This run uses the ASAP7 PDK with modified .lib files. The gates' delay, capacitance and power values were changed, so the results differ from those of the original ASAP7. The other PDK files (.lef, .gds, wire RC) are unchanged.

--- src/rtl/ps2_mouse_packet_assembler.sv ---
// rtl/ps2_mouse_packet_assembler.sv - assembles PS/2 mouse bytes into 3-byte movement packets
module ps2_mouse_packet_assembler #(
    parameter int unsigned TIMEOUT_CYCLES  = 500000,
    parameter bit          SATURATE_OVF    = 1'b1,
    parameter bit          DROP_INIT_BYTES = 1'b1
) (
    input  logic       CLOCK_50,
    input  logic       resetn,
    input  logic [7:0] ps2_received_data,
    input  logic       ps2_received_data_en,
    output logic       left_button,
    output logic       right_button,
    output logic       middle_button,
    output logic [8:0] mouse_delta_x,
    output logic [8:0] mouse_delta_y,
    output logic       x_overflow,
    output logic       y_overflow,
    output logic       mouse_data_valid,
    output logic       sync_error
);

    localparam int unsigned           CNT_W    = $clog2(TIMEOUT_CYCLES + 1);
    localparam logic [CNT_W-1:0]      CNT_LAST = CNT_W'(TIMEOUT_CYCLES - 1);
    localparam logic [CNT_W-1:0]      CNT_MAX  = '1;

    typedef enum logic [1:0] {
        S_B0 = 2'd0,
        S_B1 = 2'd1,
        S_B2 = 2'd2
    } state_e;

    state_e           state_q, state_d;
    logic             synced_q, synced_d;
    logic [7:0]       b0_q, b0_d;
    logic [7:0]       b1_q, b1_d;
    logic [CNT_W-1:0] cnt_q, cnt_d;
    logic             publish;
    logic             sync_err_d;
    logic             is_init_byte;
    logic [8:0]       dx_pub, dy_pub;

    // Mouse ACK (0xFA) and self-test-pass (0xAA) bytes are only ignored before the stream is aligned.
    assign is_init_byte = DROP_INIT_BYTES && !synced_q &&
                          ((ps2_received_data == 8'hFA) || (ps2_received_data == 8'hAA));

    // Overflowed axes clamp to the extreme of their sign; otherwise the 9-bit delta is passed through.
    assign dx_pub = (SATURATE_OVF && b0_q[6]) ? (b0_q[4] ? 9'h100 : 9'h0FF)
                                              : {b0_q[4], b1_q};
    assign dy_pub = (SATURATE_OVF && b0_q[7]) ? (b0_q[5] ? 9'h100 : 9'h0FF)
                                              : {b0_q[5], ps2_received_data};

    // State, packet bytes, sync flag and inter-byte timeout counter.
    always_ff @(posedge CLOCK_50 or negedge resetn) begin
        if (!resetn) begin
            state_q  <= S_B0;
            synced_q <= 1'b0;
            b0_q     <= '0;
            b1_q     <= '0;
            cnt_q    <= '0;
        end else begin
            state_q  <= state_d;
            synced_q <= synced_d;
            b0_q     <= b0_d;
            b1_q     <= b1_d;
            cnt_q    <= cnt_d;
        end
    end

    // Next-state: byte alignment, packet capture and stall recovery; a strobe beats the timeout.
    always_comb begin
        state_d    = state_q;
        synced_d   = synced_q;
        b0_d       = b0_q;
        b1_d       = b1_q;
        cnt_d      = cnt_q;
        publish    = 1'b0;
        sync_err_d = 1'b0;
        case (state_q)
            S_B0: begin
                cnt_d = '0;
                if (ps2_received_data_en) begin
                    if (!ps2_received_data[3]) begin
                        sync_err_d = 1'b1;
                    end else if (!is_init_byte) begin
                        b0_d    = ps2_received_data;
                        state_d = S_B1;
                    end
                end
            end
            S_B1, S_B2: begin
                if (ps2_received_data_en) begin
                    cnt_d = '0;
                    if (state_q == S_B1) begin
                        b1_d    = ps2_received_data;
                        state_d = S_B2;
                    end else begin
                        state_d  = S_B0;
                        synced_d = 1'b1;
                        publish  = 1'b1;
                    end
                end else if (cnt_q == CNT_LAST) begin
                    state_d    = S_B0;
                    cnt_d      = '0;
                    sync_err_d = 1'b1;
                end else if (cnt_q != CNT_MAX) begin
                    cnt_d = cnt_q + 1'b1;
                end
            end
            default: begin
                state_d = S_B0;
                cnt_d   = '0;
            end
        endcase
    end

    // Packet outputs hold between publishes; valid and sync_error are single-cycle pulses.
    always_ff @(posedge CLOCK_50 or negedge resetn) begin
        if (!resetn) begin
            left_button      <= 1'b0;
            right_button     <= 1'b0;
            middle_button    <= 1'b0;
            mouse_delta_x    <= '0;
            mouse_delta_y    <= '0;
            x_overflow       <= 1'b0;
            y_overflow       <= 1'b0;
            mouse_data_valid <= 1'b0;
            sync_error       <= 1'b0;
        end else begin
            mouse_data_valid <= publish;
            sync_error       <= sync_err_d;
            if (publish) begin
                left_button   <= b0_q[0];
                right_button  <= b0_q[1];
                middle_button <= b0_q[2];
                mouse_delta_x <= dx_pub;
                mouse_delta_y <= dy_pub;
                x_overflow    <= b0_q[6];
                y_overflow    <= b0_q[7];
            end
        end
    end

endmodule
--- config.mk ---
export PLATFORM = asap7
export DESIGN_NAME = ps2_mouse_packet_assembler
export DESIGN_NICKNAME = d
export VERILOG_FILES = /design/src/rtl/ps2_mouse_packet_assembler.sv
export SDC_FILE = /design/constraint.sdc
export NUM_CORES = 1
export LEC_CHECK = 0
export ABC_CLOCK_PERIOD_IN_PS = 270
export BUFFER_PORTS_ARGS = -buffer_cell BUFx3_ASAP7_75t_R
export CAP_MARGIN = 20
export CORE_ASPECT_RATIO = 0.75
export CORE_MARGIN = 1
export CORE_UTILIZATION = 45
export CORNER = TC
export DETAILED_ROUTE_END_ITERATION = 16
export GPL_ROUTABILITY_DRIVEN = 0
export PLACE_DENSITY = 0.68
export SETUP_SLACK_MARGIN = 5.0
export SLEW_MARGIN = 30
export SYNTH_ARGS = -nofsm -noshare
export SYNTH_HDL_FRONTEND = slang
export SYNTH_SLANG_ARGS = --single-unit
export TC_NLDM_LIB_FILES = /design/modified/asap7sc7p5t_AO_RVT_TT_nldm_211120.lib /design/modified/asap7sc7p5t_INVBUF_RVT_TT_nldm_220122.lib /design/modified/asap7sc7p5t_OA_RVT_TT_nldm_211120.lib /design/modified/asap7sc7p5t_SIMPLE_RVT_TT_nldm_211120.lib /design/modified/asap7sc7p5t_SEQ_RVT_TT_nldm_220123.lib
--- constraint.sdc ---
# times in ps, capacitances in fF
create_clock -name CLOCK_50 -period 270 [get_ports CLOCK_50]
set_input_delay 40.5 -clock CLOCK_50 [delete_from_list [all_inputs] [get_ports CLOCK_50]]
set_output_delay 40.5 -clock CLOCK_50 [all_outputs]
set_load 3 [all_outputs]
--- asap7_excerpts/config.mk ---
# Some lines of asap7/config.mk
# A value set with ?= is a default, which the design's own settings replace.
export DONT_USE_CELLS          = *x1p*_ASAP7* *xp*_ASAP7*
export DONT_USE_CELLS          += SDF* ICG*
export MIN_ROUTING_LAYER       ?= M2
export MIN_CLK_ROUTING_LAYER   ?= M4
export MAX_ROUTING_LAYER       ?= M7
--- asap7_excerpts/tech.lef ---
# Some lines of asap7/lef/asap7_tech_1x_201209.lef
LAYER M1
  TYPE ROUTING ;
  DIRECTION VERTICAL ;
  PITCH 0.036 ;
  WIDTH 0.018 ;
END M1
LAYER M2
  TYPE ROUTING ;
  DIRECTION HORIZONTAL ;
  WIDTH 0.018 ;
  PITCH 0.045 0.036 ;
END M2
LAYER M3
  TYPE ROUTING ;
  DIRECTION VERTICAL ;
  PITCH 0.036 ;
  WIDTH 0.018 ;
END M3
LAYER M4
  TYPE ROUTING ;
  DIRECTION HORIZONTAL ;
  PITCH 0.048 ;
  WIDTH 0.024 ;
END M4
LAYER M5
  TYPE ROUTING ;
  DIRECTION VERTICAL ;
  PITCH 0.048 ;
  WIDTH 0.024 ;
END M5
LAYER M6
  TYPE ROUTING ;
  DIRECTION HORIZONTAL ;
  PITCH 0.064 ;
  WIDTH 0.032 ;
END M6
LAYER M7
  TYPE ROUTING ;
  DIRECTION VERTICAL ;
  PITCH 0.064 ;
  WIDTH 0.032 ;
  TYPE ROUTING ;
  DIRECTION VERTICAL ;
END M7
# Some lines of asap7/lef/asap7sc7p5t_28_R_1x_220121a.lef
SITE asap7sc7p5t
  CLASS CORE ;
  SIZE 0.054 BY 0.270 ;
END asap7sc7p5t
--- asap7_excerpts/setRC.tcl ---
# Some lines of asap7/setRC.tcl
# Resistance in kohm and capacitance in fF, per um of wire. Final timing uses extracted values instead.
set_layer_rc -layer M2 -resistance 4.62311E-02 -capacitance 1.84542E-01
set_layer_rc -layer M3 -resistance 3.63251E-02 -capacitance 1.53955E-01
set_layer_rc -layer M4 -resistance 2.03083E-02 -capacitance 1.89434E-01
set_layer_rc -layer M5 -resistance 1.93005E-02 -capacitance 1.71593E-01
set_layer_rc -layer M6 -resistance 1.18619E-02 -capacitance 1.76146E-01
set_layer_rc -layer M7 -resistance 1.25311E-02 -capacitance 1.47030E-01
set_wire_rc -signal -resistance 3.23151E-02 -capacitance 1.73323E-01
set_wire_rc -clock -resistance 5.13971E-02 -capacitance 1.44549E-01
--- asap7_excerpts/modified/cells.lib ---
/* modified .lib (not the original values) */
/* An excerpt, not the whole library; the values are the modified ones that the flow read. Cells:
   for some kinds of gate, the type with the most total area after synthesis of run 1. It also
   covers part of the worst setup path after layout of run 1. Some of that path's arcs have their
   delay table, with only the index points near the path's slews and loads. Further tables are
   examples, with their first few index points only. All files have the units and conditions of the
   first. Other cells, attributes and tables are omitted. */
/* /design/modified/asap7sc7p5t_AO_RVT_TT_nldm_211120.lib (modified) */
library (asap7sc7p5t_AO_RVT_TT_nldm_211120) {
  delay_model : table_lookup;
  capacitive_load_unit (1,ff);
  leakage_power_unit : "1pW";
  time_unit : "1ps";
  voltage_unit : "1V";
  nom_voltage : 0.7;
  lu_table_template (delay_template_7x7_x1) {
    variable_1 : input_net_transition;
    variable_2 : total_output_net_capacitance;
  }
  cell (AO21x1_ASAP7_75t_R) {
    area : 0.08748;
    leakage_power () {
      value : 98.2797;
    }
    pin (Y) {
      direction : output;
      function : "(A1 * A2) + (B)";
      timing () {
        related_pin : "A1";
        timing_sense : positive_unate;
        timing_type : combinational;
        cell_rise (delay_template_7x7_x1) {
          index_1 ("5, 10");
          index_2 ("0.72, 1.44");
          values ( \
            "21.2039, 25.3657", \
            "22.6128, 26.7726" \
          );
        }
      }
    }
    pin (A1) {
      direction : input;
      capacitance : 0.706152;
    }
    pin (A2) {
      direction : input;
      capacitance : 0.723925;
    }
    pin (B) {
      direction : input;
      capacitance : 0.724836;
    }
  }
}
/* /design/modified/asap7sc7p5t_INVBUF_RVT_TT_nldm_220122.lib (modified) */
library (asap7sc7p5t_INVBUF_RVT_TT_nldm_211120) {
  lu_table_template (delay_template_7x7_x1) {
    variable_1 : input_net_transition;
    variable_2 : total_output_net_capacitance;
  }
  cell (BUFx2_ASAP7_75t_R) {
    area : 0.0729;
    leakage_power () {
      value : 103.684;
    }
    pin (Y) {
      direction : output;
      function : "A";
      timing () {
        related_pin : "A";
        timing_sense : positive_unate;
        timing_type : combinational;
        cell_rise (delay_template_7x7_x1) {
          index_1 ("5, 10");
          index_2 ("1.44, 2.88, 5.76");
          values ( \
            "23.652, 28.2827, 36.6273", \
            "26.1347, 30.6682, 39.1656" \
          );
        }
      }
    }
    pin (A) {
      direction : input;
      capacitance : 0.662506;
    }
  }
  cell (INVx1_ASAP7_75t_R) {
    area : 0.04374;
    leakage_power () {
      value : 24.5562;
    }
    pin (Y) {
      direction : output;
      function : "!A";
      timing () {
        related_pin : "A";
        timing_sense : negative_unate;
        timing_type : combinational;
        cell_rise (delay_template_7x7_x1) {
          index_1 ("5, 10, 20");
          index_2 ("0.72, 1.44, 2.88");
          values ( \
            "8.08137, 11.5143, 18.2233", \
            "10.1783, 13.5906, 20.2561", \
            "13.564, 17.8643, 24.7626" \
          );
        }
      }
    }
    pin (A) {
      direction : input;
      capacitance : 0.712917;
    }
  }
}
/* /design/modified/asap7sc7p5t_OA_RVT_TT_nldm_211120.lib (modified) */
library (asap7sc7p5t_OA_RVT_TT_nldm_211120) {
  lu_table_template (delay_template_7x7_x1) {
    variable_1 : input_net_transition;
    variable_2 : total_output_net_capacitance;
  }
  power_lut_template (power_template_7x7_x1) {
    variable_1 : input_transition_time;
    variable_2 : total_output_net_capacitance;
  }
  cell (OA211x2_ASAP7_75t_R) {
    area : 0.11664;
    pin (Y) {
      direction : output;
      function : "(A1 * B * C) + (A2 * B * C)";
      timing () {
        related_pin : "A2";
        timing_sense : positive_unate;
        timing_type : combinational;
        cell_fall (delay_template_7x7_x1) {
          index_1 ("20, 40");
          index_2 ("1.44, 2.88");
          values ( \
            "57.6275, 63.9938", \
            "68.3509, 74.6383" \
          );
        }
      }
    }
    pin (A1) {
      direction : input;
      capacitance : 0.473449;
    }
    pin (A2) {
      direction : input;
      capacitance : 0.501401;
    }
    pin (B) {
      direction : input;
      capacitance : 0.381998;
    }
    pin (C) {
      direction : input;
      capacitance : 0.39232;
    }
  }
  cell (OA21x2_ASAP7_75t_R) {
    area : 0.10206;
    leakage_power () {
      value : 128.032;
    }
    pin (Y) {
      direction : output;
      function : "(A1 * B) + (A2 * B)";
      internal_power () {
        related_pin : "B";
        when : "(!A1 * A2)";
        rise_power (power_template_7x7_x1) {
          index_1 ("5, 10");
          index_2 ("1.44, 2.88, 5.76");
          values ( \
            "0.118426, 0.124149, 0.129955", \
            "0.115901, 0.121452, 0.127406" \
          );
        }
      }
    }
    pin (A1) {
      direction : input;
      capacitance : 0.538043;
    }
    pin (A2) {
      direction : input;
      capacitance : 0.567344;
    }
    pin (B) {
      direction : input;
      capacitance : 0.555474;
    }
  }
}
/* /design/modified/asap7sc7p5t_SIMPLE_RVT_TT_nldm_211120.lib (modified) */
library (asap7sc7p5t_SIMPLE_RVT_TT_nldm_211120) {
  lu_table_template (delay_template_7x7_x1) {
    variable_1 : input_net_transition;
    variable_2 : total_output_net_capacitance;
  }
  power_lut_template (power_template_7x7_x1) {
    variable_1 : input_transition_time;
    variable_2 : total_output_net_capacitance;
  }
  cell (AND2x2_ASAP7_75t_R) {
    area : 0.08748;
    leakage_power () {
      value : 88.3737;
    }
    pin (Y) {
      direction : output;
      function : "(A * B)";
      timing () {
        related_pin : "A";
        timing_sense : positive_unate;
        timing_type : combinational;
        cell_rise (delay_template_7x7_x1) {
          index_1 ("5, 10, 20");
          index_2 ("1.44, 2.88");
          values ( \
            "31.0021, 36.7189", \
            "32.9346, 38.6342", \
            "36.6178, 42.3075" \
          );
        }
      }
    }
    pin (A) {
      direction : input;
      capacitance : 0.497826;
    }
    pin (B) {
      direction : input;
      capacitance : 0.542112;
    }
  }
  cell (NAND2x1_ASAP7_75t_R) {
    area : 0.08748;
    leakage_power () {
      value : 81.1996;
    }
    pin (Y) {
      direction : output;
      function : "(!A) + (!B)";
      timing () {
        related_pin : "A";
        timing_sense : negative_unate;
        timing_type : combinational;
        cell_rise (delay_template_7x7_x1) {
          index_1 ("5, 10, 20");
          index_2 ("0.72, 1.44, 2.88");
          values ( \
            "10.7922, 13.875, 19.8877", \
            "12.5762, 15.7602, 21.7528", \
            "16.3807, 19.5047, 25.5716" \
          );
        }
      }
      internal_power () {
        related_pin : "B";
        rise_power (power_template_7x7_x1) {
          index_1 ("5, 10, 20");
          index_2 ("0.72, 1.44");
          values ( \
            "0.135726, 0.141126", \
            "0.130387, 0.134617", \
            "0.125105, 0.128323" \
          );
        }
      }
    }
    pin (A) {
      direction : input;
      capacitance : 1.02979;
    }
    pin (B) {
      direction : input;
      capacitance : 1.02994;
    }
  }
  cell (NOR2x1_ASAP7_75t_R) {
    area : 0.08748;
    leakage_power () {
      value : 40.2108;
    }
    pin (Y) {
      direction : output;
      function : "(!A * !B)";
      timing () {
        related_pin : "A";
        timing_sense : negative_unate;
        timing_type : combinational;
        cell_rise (delay_template_7x7_x1) {
          index_1 ("5, 10");
          index_2 ("0.72, 1.44, 2.88");
          values ( \
            "11.1104, 14.469, 21.0856", \
            "12.9104, 16.2955, 22.9465" \
          );
        }
      }
    }
    pin (A) {
      direction : input;
      capacitance : 0.871183;
    }
    pin (B) {
      direction : input;
      capacitance : 0.884947;
    }
  }
  cell (OR3x1_ASAP7_75t_R) {
    area : 0.08748;
    leakage_power () {
      value : 83.9685;
    }
    pin (Y) {
      direction : output;
      function : "(A) + (B) + (C)";
      timing () {
        related_pin : "A";
        timing_sense : positive_unate;
        timing_type : combinational;
        cell_fall (delay_template_7x7_x1) {
          index_1 ("10, 20, 40");
          index_2 ("1.44, 2.88, 5.76");
          values ( \
            "29.4699, 35.2132, 45.2059", \
            "32.2456, 37.982, 47.9818", \
            "37.6323, 43.4307, 53.4035" \
          );
        }
      }
      timing () {
        related_pin : "C";
        timing_sense : positive_unate;
        timing_type : combinational;
        cell_fall (delay_template_7x7_x1) {
          index_1 ("20, 40");
          index_2 ("0.72, 1.44, 2.88");
          values ( \
            "30.2276, 33.7117, 39.4595", \
            "33.8049, 37.3233, 43.1109" \
          );
        }
      }
    }
    pin (A) {
      direction : input;
      capacitance : 0.603339;
    }
    pin (B) {
      direction : input;
      capacitance : 0.564123;
    }
    pin (C) {
      direction : input;
      capacitance : 0.564415;
    }
  }
  cell (OR4x1_ASAP7_75t_R) {
    area : 0.10206;
    pin (Y) {
      direction : output;
      function : "(A) + (B) + (C) + (D)";
      timing () {
        related_pin : "A";
        timing_sense : positive_unate;
        timing_type : combinational;
        cell_fall (delay_template_7x7_x1) {
          index_1 ("40, 80");
          index_2 ("2.88, 5.76, 11.52");
          values ( \
            "49.6542, 60.3773, 79.5165", \
            "58.6624, 69.7044, 89.042" \
          );
        }
      }
      timing () {
        related_pin : "B";
        timing_sense : positive_unate;
        timing_type : combinational;
        cell_fall (delay_template_7x7_x1) {
          index_1 ("20, 40, 80");
          index_2 ("1.44, 2.88, 5.76");
          values ( \
            "40.3561, 46.7526, 57.4666", \
            "44.8442, 51.28, 61.982", \
            "52.0518, 58.6749, 69.6767" \
          );
        }
      }
    }
    pin (A) {
      direction : input;
      capacitance : 0.608098;
    }
    pin (B) {
      direction : input;
      capacitance : 0.562892;
    }
    pin (C) {
      direction : input;
      capacitance : 0.558733;
    }
    pin (D) {
      direction : input;
      capacitance : 0.578577;
    }
  }
  cell (TIEHIx1_ASAP7_75t_R) {
    area : 0.04374;
    leakage_power () {
      value : 0.613783;
    }
    pin (H) {
      direction : output;
      function : "1";
    }
  }
  cell (XNOR2x2_ASAP7_75t_R) {
    area : 0.16038;
    leakage_power () {
      value : 217.614;
    }
    pin (Y) {
      direction : output;
      function : "(A * B) + (!A * !B)";
      timing () {
        related_pin : "A";
        timing_sense : positive_unate;
        timing_type : combinational;
        when : "B";
        cell_rise (delay_template_7x7_x1) {
          index_1 ("5, 10");
          index_2 ("1.44, 2.88");
          values ( \
            "34.8568, 40.7394", \
            "36.6946, 42.5765" \
          );
        }
      }
    }
    pin (A) {
      direction : input;
      capacitance : 0.982382;
    }
    pin (B) {
      direction : input;
      capacitance : 0.949751;
    }
  }
}
/* /design/modified/asap7sc7p5t_SEQ_RVT_TT_nldm_220123.lib (modified) */
library (asap7sc7p5t_SEQ_RVT_TT_nldm_220123) {
  lu_table_template (delay_template_7x7) {
    variable_1 : input_net_transition;
    variable_2 : total_output_net_capacitance;
  }
  power_lut_template (passive_power_template_7x1) {
    variable_1 : input_transition_time;
  }
  cell (DFFASRHQNx1_ASAP7_75t_R) {
    area : 0.37908;
    leakage_power () {
      value : 199.103;
    }
    pin (QN) {
      direction : output;
      function : "IQN";
      timing () {
        related_pin : "CLK";
        timing_sense : non_unate;
        timing_type : rising_edge;
        cell_fall (delay_template_7x7) {
          index_1 ("10, 20, 40");
          index_2 ("1.44, 2.88, 5.76");
          values ( \
            "56.2664, 64.8087, 77.432", \
            "59.4239, 67.9678, 80.5934", \
            "64.749, 73.2955, 85.9248" \
          );
        }
      }
    }
    pin (CLK) {
      direction : input;
      capacitance : 0.50456;
      internal_power () {
        when : "(!D * !RESETN * !SETN * !QN)";
        rise_power (passive_power_template_7x1) {
          index_1 ("5, 10, 20");
          values ( \
            "0.18424, 0.182235, 0.178867" \
          );
        }
      }
    }
    pin (D) {
      direction : input;
      capacitance : 0.61223;
    }
    pin (RESETN) {
      direction : input;
      capacitance : 0.806371;
    }
    pin (SETN) {
      direction : input;
      capacitance : 1.1766;
    }
    ff (IQN,IQNN) {
      clear : "!SETN";
      clocked_on : "CLK";
      next_state : "!D";
      preset : "!RESETN";
    }
  }
}
# results with the modified .lib
The excerpt's cells in the synthesized netlist of run 1 --
Instances and area:
- DFFASRHQNx1 | count 62, area 23.503 µm²
- OA21x2 | count 23, area 2.347 µm²
- NAND2x1 | count 25, area 2.187 µm²
- AO21x1 | count 21, area 1.837 µm²
- OR3x1 | count 21, area 1.837 µm²
- INVx1 | count 39, area 1.706 µm²
- AND2x2 | count 14, area 1.225 µm²
- NOR2x1 | count 12, area 1.050 µm²
- OR4x1 | count 7, area 0.714 µm²
- BUFx2 | count 7, area 0.510 µm²
- XNOR2x2 | count 3, area 0.481 µm²
- OA211x2 | count 2, area 0.233 µm²
- TIEHIx1 | count 1, area 0.044 µm²
- other types (16) | count 50, area 6.022 µm²
- total | count 287, area 43.696 µm²

Slew, load and delay along the final worst setup path of run 1 --
Extracted parasitics: loads include the wires, and delays are computed at the effective capacitance, not at the whole load.
Start of the path: kind register -> register, launch clock arrival 93.0 ps
Arc by arc:
- DFFASRHQNx1 | arc CLK -> QN, edge in and out rise -> fall, wire delay to the input 0.0 ps, input slew 30.3 ps, output load 3.87 fF, arc delay 74.8 ps, arrival at the output 167.9 ps
- OR4x1 | arc A -> Y, edge in and out fall -> fall, wire delay to the input 0.3 ps, input slew 43.5 ps, output load 3.45 fF, arc delay 52.3 ps, arrival at the output 220.4 ps
- OR4x1 | arc B -> Y, edge in and out fall -> fall, wire delay to the input 0.7 ps, input slew 33.1 ps, output load 2.61 fF, arc delay 48.3 ps, arrival at the output 269.4 ps
- OR3x1 | arc A -> Y, edge in and out fall -> fall, wire delay to the input 0.5 ps, input slew 27.1 ps, output load 3.90 fF, arc delay 43.2 ps, arrival at the output 313.1 ps
- OR3x1 | arc C -> Y, edge in and out fall -> fall, wire delay to the input 0.5 ps, input slew 33.4 ps, output load 1.96 fF, arc delay 38.1 ps, arrival at the output 351.7 ps
- OA211x2 | arc A2 -> Y, edge in and out fall -> fall, wire delay to the input 0.1 ps, input slew 20.4 ps, output load 0.66 fF, arc delay 54.4 ps, arrival at the output 406.2 ps
End of the path: arrival time 406.2 ps, data required time 356.4 ps, path slack -49.8 ps

# results with the modified .lib
==> impl_metrics.ini, run 1 <==
[finish]
fin_util = 0.623
multiInputGateArea_sq_um = 17.9
area_growth_pct = 35.3
drive_gt1_frac = 0.388
final_cell_area_sq_um = 59.1
fillers = 487
ff_latch_area_sq_um = 23.5
fin_nets = 460
antenna_cells = 0

[die]
die_area_sq_um = 141
die_height_um = 10.5
die_w_um = 13.4
rows = 31
core_area_sq_um = 94.9
initial_core_util = 0.460
io_pins = 36

[cts]
clock_latency_ps = 93
clk_pin_slew_worst_paths_ps = 30
cts_htree_levels = 3
cts_made_buffers = 9
cts_tree = done
root_buffer = BUFx4
clock_path_buffers = 2
cts.sink_count = 62

[place]
dpl.hpwl_um = 614
io_buffers = 35
dpl_cell_area_sq_um = 55.3

[synthesis]
yosysWarnings = 1
synth_seq_cells = 62
syn_inst = 287
syn_area_per_cell_sq_um = 0.152
synth_cell_types = 29
syn-cell-area_sq_um = 43.7
seq_area_frac_synth = 0.538

[power]
internal_power_uw = 378
irDropWorstVdd_mv = 2.62
powerDensity_nw_per_um2 = 11600
switching_share = 0.449
power.switching_uw = 309
p_comb_frac = 0.380
power_frac_seq = 0.371
p_leak_nw = 35.0
power.clock.fraction = 0.250

[route]
vias = 3210
firstDrtPassIters = 2
route.detailed.drc = 0
drt_iter0_markers = 59
via_per_inst = 6.22
ant_nets = 0
routedWlPerCell_um = 1.68
totalWireLength_um = 866

[critical_path]
critPathLaunchType = flip-flop
critPathSlowestCell = DFFASRHQNx1
max_stage_delay_ps = 75
arrival_ps = 406
cp-end-kind = flip-flop
crit_type = flip-flop to flip-flop
rr_endpoint = cnt_q[17]$_DFFE_PN0P_
r2r-start = cnt_q[12]$_DFFE_PN0P_
crit_path_max_fanout = 4
crit_chain = OR4x1, OR4x1, OR3x1, OR3x1, OA211x2
r2r_slack_ps = -50
critical-path-top-delay-family = simple AND/OR/NAND/NOR gates
cp.required_ps = 356
r2r_cells = 5
cp_num_buf_inv = 0

[grt]
grt_pass1_wl_um = 1410
grt_pass1_vias = 2921
grt_max_degree = 25
grt_overflow = 0
grt_util_all_layers = 0.0800

[sta]
hold_viol = 0
period_needed_ps = 320
maxSlewHeadroom = 0.485
slew_viol_final = 0
fin_skew_ps = 6.34
rsz0062_at_grt = true
fin_crit_sh = 1.18
fin_ws_ps = -49.8
finalSetupTns_ps = -1141
tightest_slew_ps = 165
max_freq_mhz = 3130
setup_viol = 48

[outcome]
violations = negative setup slack
status = finished, violations left

[worst_hold_path]
min_from = ps2_received_data[6]
whs_endpoint = b1_q[6]$_DFFE_PN0P_
min_path_type = primary input to flip-flop
hold_depth = 3

[flow_run]
cap_viol_max_count = 0
[cell usage after synthesis, drive strengths merged]
cell type	instances	area, sq um
NAND2	25	2.19
DFFASRHQN	62	23.5
NOR3	1	0.160
AOI211	7	1.22
TIEHI	1	0.0437
OR3	21	1.84
AND3	11	0.962
AOI21	2	0.233
NOR2	12	1.05
AOI22	1	0.146
OAI21	9	1.05
OR4	8	0.831
XNOR2	3	0.481
OA211	2	0.233
AO21	21	1.84
OA21	23	2.35
INV	40	1.76
BUF	11	0.977
NAND3	1	0.160
OR2	4	0.350
AND2	15	1.37
XOR2	3	0.481
AND4	1	0.117
OR5	3	0.350
[state kept, by name, indices dropped and copies added, names as in the netlist, 2 cells and up]
name           cells
mouse_delta_y      9
mouse_delta_x      9
b0_q               7
cnt_q             19
state_q            2
b1_q               8
[metrics by stage]
stage	total power [mW]	hold WS (ps)	worst slack, ps	cells
after floorplan	0.433	20.6	-42.3	348
after CTS	0.689	0.857	-47.1	510
after global routing	0.717	0.874	-56.1	516
final	0.687	7.08	-49.8	516
after detailed placement	0.517	55.8	-41.6	483
after global placement	0.514	56.0	-36.6	483
[how the worst max path moves through the flow]
stage | end | slack, ps | start | depth (start not counted)
after detailed placement | cnt_q[17]$_DFFE_PN0P_ | -42 | cnt_q[12]$_DFFE_PN0P_ | 5
after global placement | cnt_q[17]$_DFFE_PN0P_ | -37 | cnt_q[12]$_DFFE_PN0P_ | 5
final | cnt_q[17]$_DFFE_PN0P_ | -50 | cnt_q[12]$_DFFE_PN0P_ | 5
after floorplan | b0_q[4]$_DFFE_PN0P_ | -42 | state_q[0]$_DFFE_PN0P_ | 5
after CTS | cnt_q[17]$_DFFE_PN0P_ | -47 | cnt_q[12]$_DFFE_PN0P_ | 5
after global routing | cnt_q[17]$_DFFE_PN0P_ | -56 | cnt_q[12]$_DFFE_PN0P_ | 5
[layer usage]
layer / vias up / wire [um] / GRT usage
M7: - / 0 / 0
M6: 0 / 0 / 0
M5: 0 / 16 / 0.0154
M4: 28 / 117 / 0.0489
M3: 193 / 389 / 0.143
M2: 1780 / 343 / 0.188
M1: 1209 / - / -
[layout make-up]
| class | instances | share of cell area |
|---|---|---|
| clock buffers | 14 | 0.0291 |
| inverters | 40 | 0.0306 |
| repair inverters | 1 | 0.00148 |
| repair buffers | 100 | 0.160 |
| clock inverters | 2 | 0.00247 |
| flip-flops and latches | 62 | 0.398 |
| well taps | 62 | 0.0306 |
| multi-input cells | 173 | 0.302 |
| tie cells | 62 | 0.0459 |
[cell usage in the layout, fill, tap and decap left out, types with 2 or more instances in the layout]
cell type / n
OR2x2: 4
BUFx2: 5
INVx3: 2
BUFx4: 9
OA211x2: 2
AND2x2: 10
NOR2x1: 12
AOI211x1: 7
BUFx6f: 13
XNOR2x2: 3
BUFx8: 3
TIEHIx1: 62
INVx4: 2
DFFASRHQNx1: 62
AND3x1: 10
INVx1: 38
AO21x1: 20
NAND2x1: 24
OA21x2: 23
OAI21x1: 9
OR4x1: 7
OR3x1: 20
XOR2x2: 3
BUFx3: 83
OR5x1: 3
AOI21x1: 2
AND2x4: 5
[power by group through the flow]
stage | logic, mW | clock network [mW] | registers [mW]
global route | 0.275 | 0.183 | 0.259
global placement | 0.255 | 0 | 0.259
floorplan | 0.178 | 0 | 0.254
finish | 0.261 | 0.172 | 0.255
detailed placement | 0.257 | 0 | 0.260
CTS | 0.261 | 0.173 | 0.255
[cell families after synthesis]
group                  count (synthesis)  share of synthesized area
AND/OR/NAND/NOR                      102                      0.215
AO/OA/AOI/OAI                         65                      0.162
other                                  1                    0.00100
buffers and inverters                 51                     0.0627
flip-flops                            62                      0.538
XOR/XNOR                               6                     0.0220
[worst reg2reg max path: cells and delay by family, from the launching register on]
kind / cells / stage delay [ps]
AO/OA/AOI/OAI: 1 / 54
flip-flops: 1 / 75
AND/OR/NAND/NOR: 4 / 184
[timing repair]
action / in CTS / in global routing
hold endpoints to repair: 25 / 2
resized for setup: 9 / 12
pin swaps: 8 / 17
setup endpoints to repair: 56 / 43
cloned: 3 / 1
hold buffers: 3 / 1
setup buffers: 5 / 5
Note: power is estimated with default switching activity, not from simulation.
==> inputs of run 2 (changes only) <==
--- a/config.mk
+++ b/config.mk
@@ -5,7 +5,7 @@
 export SDC_FILE = /design/constraint.sdc
 export NUM_CORES = 1
 export LEC_CHECK = 0
-export ABC_CLOCK_PERIOD_IN_PS = 270
+export ABC_CLOCK_PERIOD_IN_PS = 341
 export BUFFER_PORTS_ARGS = -buffer_cell BUFx3_ASAP7_75t_R
 export CAP_MARGIN = 20
 export CORE_ASPECT_RATIO = 0.75
@@ -14,7 +14,7 @@
 export CORNER = TC
 export DETAILED_ROUTE_END_ITERATION = 16
 export GPL_ROUTABILITY_DRIVEN = 0
-export PLACE_DENSITY = 0.68
+export PLACE_DENSITY = 0.66
 export SETUP_SLACK_MARGIN = 5.0
 export SLEW_MARGIN = 30
 export SYNTH_ARGS = -nofsm -noshare
==> constraint.sdc (replaced) <==
# times in ps, capacitances in fF
create_clock -name CLOCK_50 -period 341 [get_ports CLOCK_50]
set_input_delay 51.15 -clock CLOCK_50 [delete_from_list [all_inputs] [get_ports CLOCK_50]]
set_output_delay 51.15 -clock CLOCK_50 [all_outputs]
set_load 3 [all_outputs]
# results with the modified .lib
==> run 2 against run 1 <==
Cell count shrank 7.9%. The run now ends clean. Global-route usage down 0.80 points. Maximum frequency down 1.6%. Non-clock buffer count shrank 40. Register-to-register slack better by 66 ps. Total power is 22% lower. Final area fell by 8.2%. Combinational power fell by 24%.
==> impl_metrics.ini, run 2 (synthesis results as in run 1) <==
[power]
irDropWorstVdd_mv = 2.15
p_comb_frac = 0.373
power.switching_uw = 240
internal_power_uw = 293
switching_share = 0.450
power.clock.fraction = 0.248
p_leak_nw = 27.4
power_frac_seq = 0.379
powerDensity_nw_per_um2 = 9810

[place]
dpl_cell_area_sq_um = 51.4
io_buffers = 35
dpl.hpwl_um = 569

[route]
vias = 2967
firstDrtPassIters = 3
ant_nets = 0
route.detailed.drc = 0
totalWireLength_um = 786
m2Wirelength_um = 345
dr_wl_m3_um = 337
routedWlPerCell_um = 1.65
via_per_inst = 6.25
drt_iter0_markers = 130
wl_m4_um = 83

[grt]
grt_util_all_layers = 0.0720
grt_max_degree = 31
grt_overflow = 0
grt_pass1_vias = 2662
grt_pass1_wl_um = 1280

[critical_path]
crit_path_max_fanout = 5
arrival_ps = 409
cp-end-kind = flip-flop
r2r_cells = 5
cp.required_ps = 425
critPathLaunchType = flip-flop
crit_type = flip-flop to flip-flop

[sta]
finalSetupTns_ps = 0
setup_viol = 0
period_needed_ps = 325
max_freq_mhz = 3080
rsz0062_at_grt = false
hold_viol = 0
tightest_slew_ps = 146
fin_crit_sh = 0.953
slew_viol_final = 0
fin_skew_ps = 6.38
maxSlewHeadroom = 0.544
whs_ps = 6.73

[finish]
ff_latch_area_sq_um = 23.5
fillers = 506
fin_nets = 419
largest_registers = cnt_q: 19 flops, mouse_delta_x: 9 flops, mouse_delta_y: 9 flops
mostFrequentLayoutCells = DFFASRHQNx1, TIEHIx1, BUFx3
final_cell_area_sq_um = 54.3
top_register = cnt_q
antenna_cells = 0
drive_gt1_frac = 0.315
largest_reg_flops = 19
fin_util = 0.572
multiInputGateArea_sq_um = 17.4
area_growth_pct = 24.2

[cts]
root_buffer = BUFx4
cts_made_buffers = 9
clock_latency_ps = 92
clk_pin_slew_worst_paths_ps = 30
cts_htree_levels = 3
cts_tree = done
cts.sink_count = 62
clock_path_buffers = 2

[die]
io_pins = 36
die_w_um = 13.4
core_area_sq_um = 94.9
die_height_um = 10.5
initial_core_util = 0.460
die_area_sq_um = 141
rows = 31

[outcome]
status = finished, final reports clean

[worst_hold_path]
min_path_type = primary input to async pin

[flow_run]
cap_viol_max_count = 0
-- run 2: cell count changes in the layout (fill, tap and decap cells not counted), moves of 2 or more --
cell	previous run	this run
BUFx3	83	47
BUFx6f	13	3
BUFx2	5	12
AND2x2	10	14
AND2x4	5	1
BUFx8	3	1
INVx4	2	0
-- run 2: power groups by stage --
stage                     registers [mW]  clock network, mW  logic, mW
final                              0.202              0.132      0.199
after global routing               0.205              0.143      0.210
after CTS                          0.202              0.134      0.200
after detailed placement           0.206                  0      0.197
after global placement             0.205                  0      0.196
after floorplan                    0.201                  0      0.141
-- run 2: critical path, cell delays in order (launching register included) --
cell	delay (ps)
DFFASRHQNx1	77
OR4x1	50
OR4x1	49
OR3x1	46
OR3x1	39
OA211x2	54
-- run 2: metrics by stage --
step	std cells	total power, mW	setup WS, ps
2_1_floorplan	348	0.342	27.0
5_1_grt	475	0.558	9.75
4_1_cts	472	0.537	5.31
3_5_place_dp	446	0.404	11.3
3_3_place_gp	446	0.401	14.4
6_report	475	0.533	15.9
-- run 2: routing by layer --
layer | GRT usage | share of wire
M5 | 0.0190 | 0.025
M4 | 0.0307 | 0.11
M3 | 0.123 | 0.43
M2 | 0.184 | 0.44
M6 | 0 | 0
M7 | 0 | 0
-- run 2: layout make-up --
type,count,area share
Tie cell,62,0.0500
Sequential cell,62,0.433
Inverter,40,0.0325
Tap cell,62,0.0333
Clock inverter,2,0.00269
Multi-Input combinational cell,173,0.321
Timing Repair Buffer,60,0.0972
Clock buffer,14,0.0304
-- run 2: final timing paths --
check                                                to  slack, ps             startpoint
max                               cnt_q[17]$_DFFE_PN0P_         16  cnt_q[12]$_DFFE_PN0P_
min                        mouse_delta_y[7]$_DFFE_PN0P_          7                 resetn
max reg2reg                       cnt_q[17]$_DFFE_PN0P_         16  cnt_q[12]$_DFFE_PN0P_
min reg2reg                        synced_q$_DFFE_PN0P_         55   synced_q$_DFFE_PN0P_
max in group asynchronous        state_q[0]$_DFFE_PN0P_        218                 resetn
min in group CLOCK_50               b1_q[2]$_DFFE_PN0P_         18   ps2_received_data[2]
-- run 2: what timing repair did --
| item | in CTS | in global routing |
|---|---|---|
| resized for setup | 0 | 1 |
| setup endpoints to repair | 0 | 3 |
| setup buffers | 0 | 3 |
| hold buffers | 10 | 0 |
| hold endpoints to repair | 38 | 0 |
==> inputs of run 3 (changes only) <==
--- a/config.mk
+++ b/config.mk
@@ -8,7 +8,6 @@
 export ABC_CLOCK_PERIOD_IN_PS = 341
 export BUFFER_PORTS_ARGS = -buffer_cell BUFx3_ASAP7_75t_R
 export CAP_MARGIN = 20
-export CORE_ASPECT_RATIO = 0.75
 export CORE_MARGIN = 1
 export CORE_UTILIZATION = 45
 export CORNER = TC
# results with the modified .lib
==> run 3 against run 2 <==
Setup slack worse by 0.51 ps. Clock power down 6%. Non-clock buffer count up 3. Register-to-register slack about the same. Count of clock-buffer cells in the layout unchanged. Routed wire length down 1.5%. Maximum frequency down 0.16%. Clock skew up 3.2 ps. First-iteration DRC count down 76%. Critical endpoint unchanged. Largest cell class unchanged.
==> impl_metrics.ini, run 3 (synthesis results as in run 1) <==
[outcome]
status = finished, final reports clean

[cts]
cts_made_buffers = 9
clk_pin_slew_worst_paths_ps = 46
clock_path_buffers = 2
cts_htree_levels = 3
root_buffer = BUFx2
clock_latency_ps = 95
cts_tree = done
cts.sink_count = 62

[sta]
tightest_slew_ps = 158
setup_viol = 0
period_needed_ps = 326
fin_crit_sh = 0.955
max_freq_mhz = 3070
hold_viol = 0
whs_ps = 12.0
finalSetupTns_ps = 0
slew_viol_final = 0
rsz0062_at_grt = false
fin_skew_ps = 9.62
maxSlewHeadroom = 0.507

[power]
p_leak_nw = 27.3
irDropWorstVdd_mv = 3.61
total_power_uw = 524
powerDensity_nw_per_um2 = 9570

[die]
io_pins = 36
die_height_um = 11.9
core_area_sq_um = 95.5
rows = 36
die_area_sq_um = 141
die_w_um = 11.9
initial_core_util = 0.457

[grt]
grt_util_all_layers = 0.0722
grt_pass1_vias = 2746
grt_pass1_wl_um = 1290
grt_overflow = 0
grt_max_degree = 38

[route]
firstDrtPassIters = 3
vias = 2966
totalWireLength_um = 774
via_per_inst = 6.07
routedWlPerCell_um = 1.58
ant_nets = 0
drt_iter0_markers = 31
route.detailed.drc = 0

[critical_path]
critPathSlowestCell = DFFASRHQNx1
crit_type = flip-flop to flip-flop
arrival_ps = 415
crit_path_max_fanout = 5
cp-end-kind = flip-flop
crit_chain = OR4x1, OR4x1, OR3x1, OR3x1, OA211x2
r2r-start = cnt_q[10]$_DFFE_PN0P_
r2r_cells = 5
critPathLaunchType = flip-flop
cp.required_ps = 430
rr_endpoint = cnt_q[17]$_DFFE_PN0P_
critPathLaunch = cnt_q[10]$_DFFE_PN0P_
r2r_slack_ps = 15
max_stage_delay_ps = 80

[finish]
top_register = cnt_q
fin_nets = 423
antenna_cells = 0
mostFrequentLayoutCells = DFFASRHQNx1, TIEHIx1, BUFx3
largest_registers = cnt_q: 19 flops, mouse_delta_x: 9 flops, mouse_delta_y: 9 flops
fillers = 497
drive_gt1_frac = 0.321
area_growth_pct = 25.3
largest_reg_flops = 19

[flow_run]
cap_viol_max_count = 0

[worst_hold_path]
min_path_type = primary input to flip-flop
min_from = ps2_received_data[1]
hold_depth = 3
whs_endpoint = b1_q[1]$_DFFE_PN0P_

[place]
dpl.hpwl_um = 527
io_buffers = 35
[run 3: where the power goes]
part | internal (mW) | switching (mW)
sequential | 0.173 | 0.0281
combinational | 0.0707 | 0.128
clock | 0.0401 | 0.0839
total | 0.283 | 0.240
[run 3: worst max path at each step]
stage | endpoint | slack, ps | cells after the start
6_report | cnt_q[17]$_DFFE_PN0P_ | 15 | 5
5_1_grt | cnt_q[15]$_DFFE_PN0P_ | 7 | 5
4_1_cts | cnt_q[15]$_DFFE_PN0P_ | 6 | 5
3_5_place_dp | cnt_q[15]$_DFFE_PN0P_ | 3 | 5
3_3_place_gp | cnt_q[15]$_DFFE_PN0P_ | 9 | 5
2_1_floorplan | mouse_delta_x[7]$_DFFE_PN0P_ | 27 | 6
[run 3: per-stage QoR]
stage	util	setup slack [ps]	cell area [sq um]	cells
after floorplan	-	27.0	46.4	348
after global routing	0.573	6.80	54.7	489
after global placement	0.538	8.54	51.4	452
after CTS	0.569	5.80	54.3	486
final	0.573	15.4	54.7	489
after detailed placement	0.538	3.13	51.4	452
[run 3: layout make-up]
class / count / area, sq um / area share
Clock inverter: 2 / 0.146 / 0.00266
Timing Repair Buffer: 63 / 5.42 / 0.0991
Clock buffer: 14 / 1.46 / 0.0266
Tap cell: 72 / 2.10 / 0.0384
Tie cell: 62 / 2.71 / 0.0495
Inverter: 40 / 1.76 / 0.0322
Sequential cell: 62 / 23.5 / 0.429
Multi-Input combinational cell: 174 / 17.6 / 0.322
[run 3: routing by layer]
layer  wire length, um  GRT usage
M7                   0          0
M3                 380      0.138
M5                  30     0.0307
M2                 300      0.168
M4                  62     0.0212
M6                   0          0
[run 3: timing repair]
action	4_1_cts	5_1_grt
endpoints found under the setup margin	2	5
hold endpoints to repair	41	0
setup buffers	4	2
gates cloned	0	1
resized for setup	0	1
hold buffers	14	0
[run 3: worst max-delay path: cells and delay by family (launching register included)]
family	cells	cell delay, ps
and+or+nand+nor	4	187
DFF	1	80
AOI/OAI and AO/OA	1	54
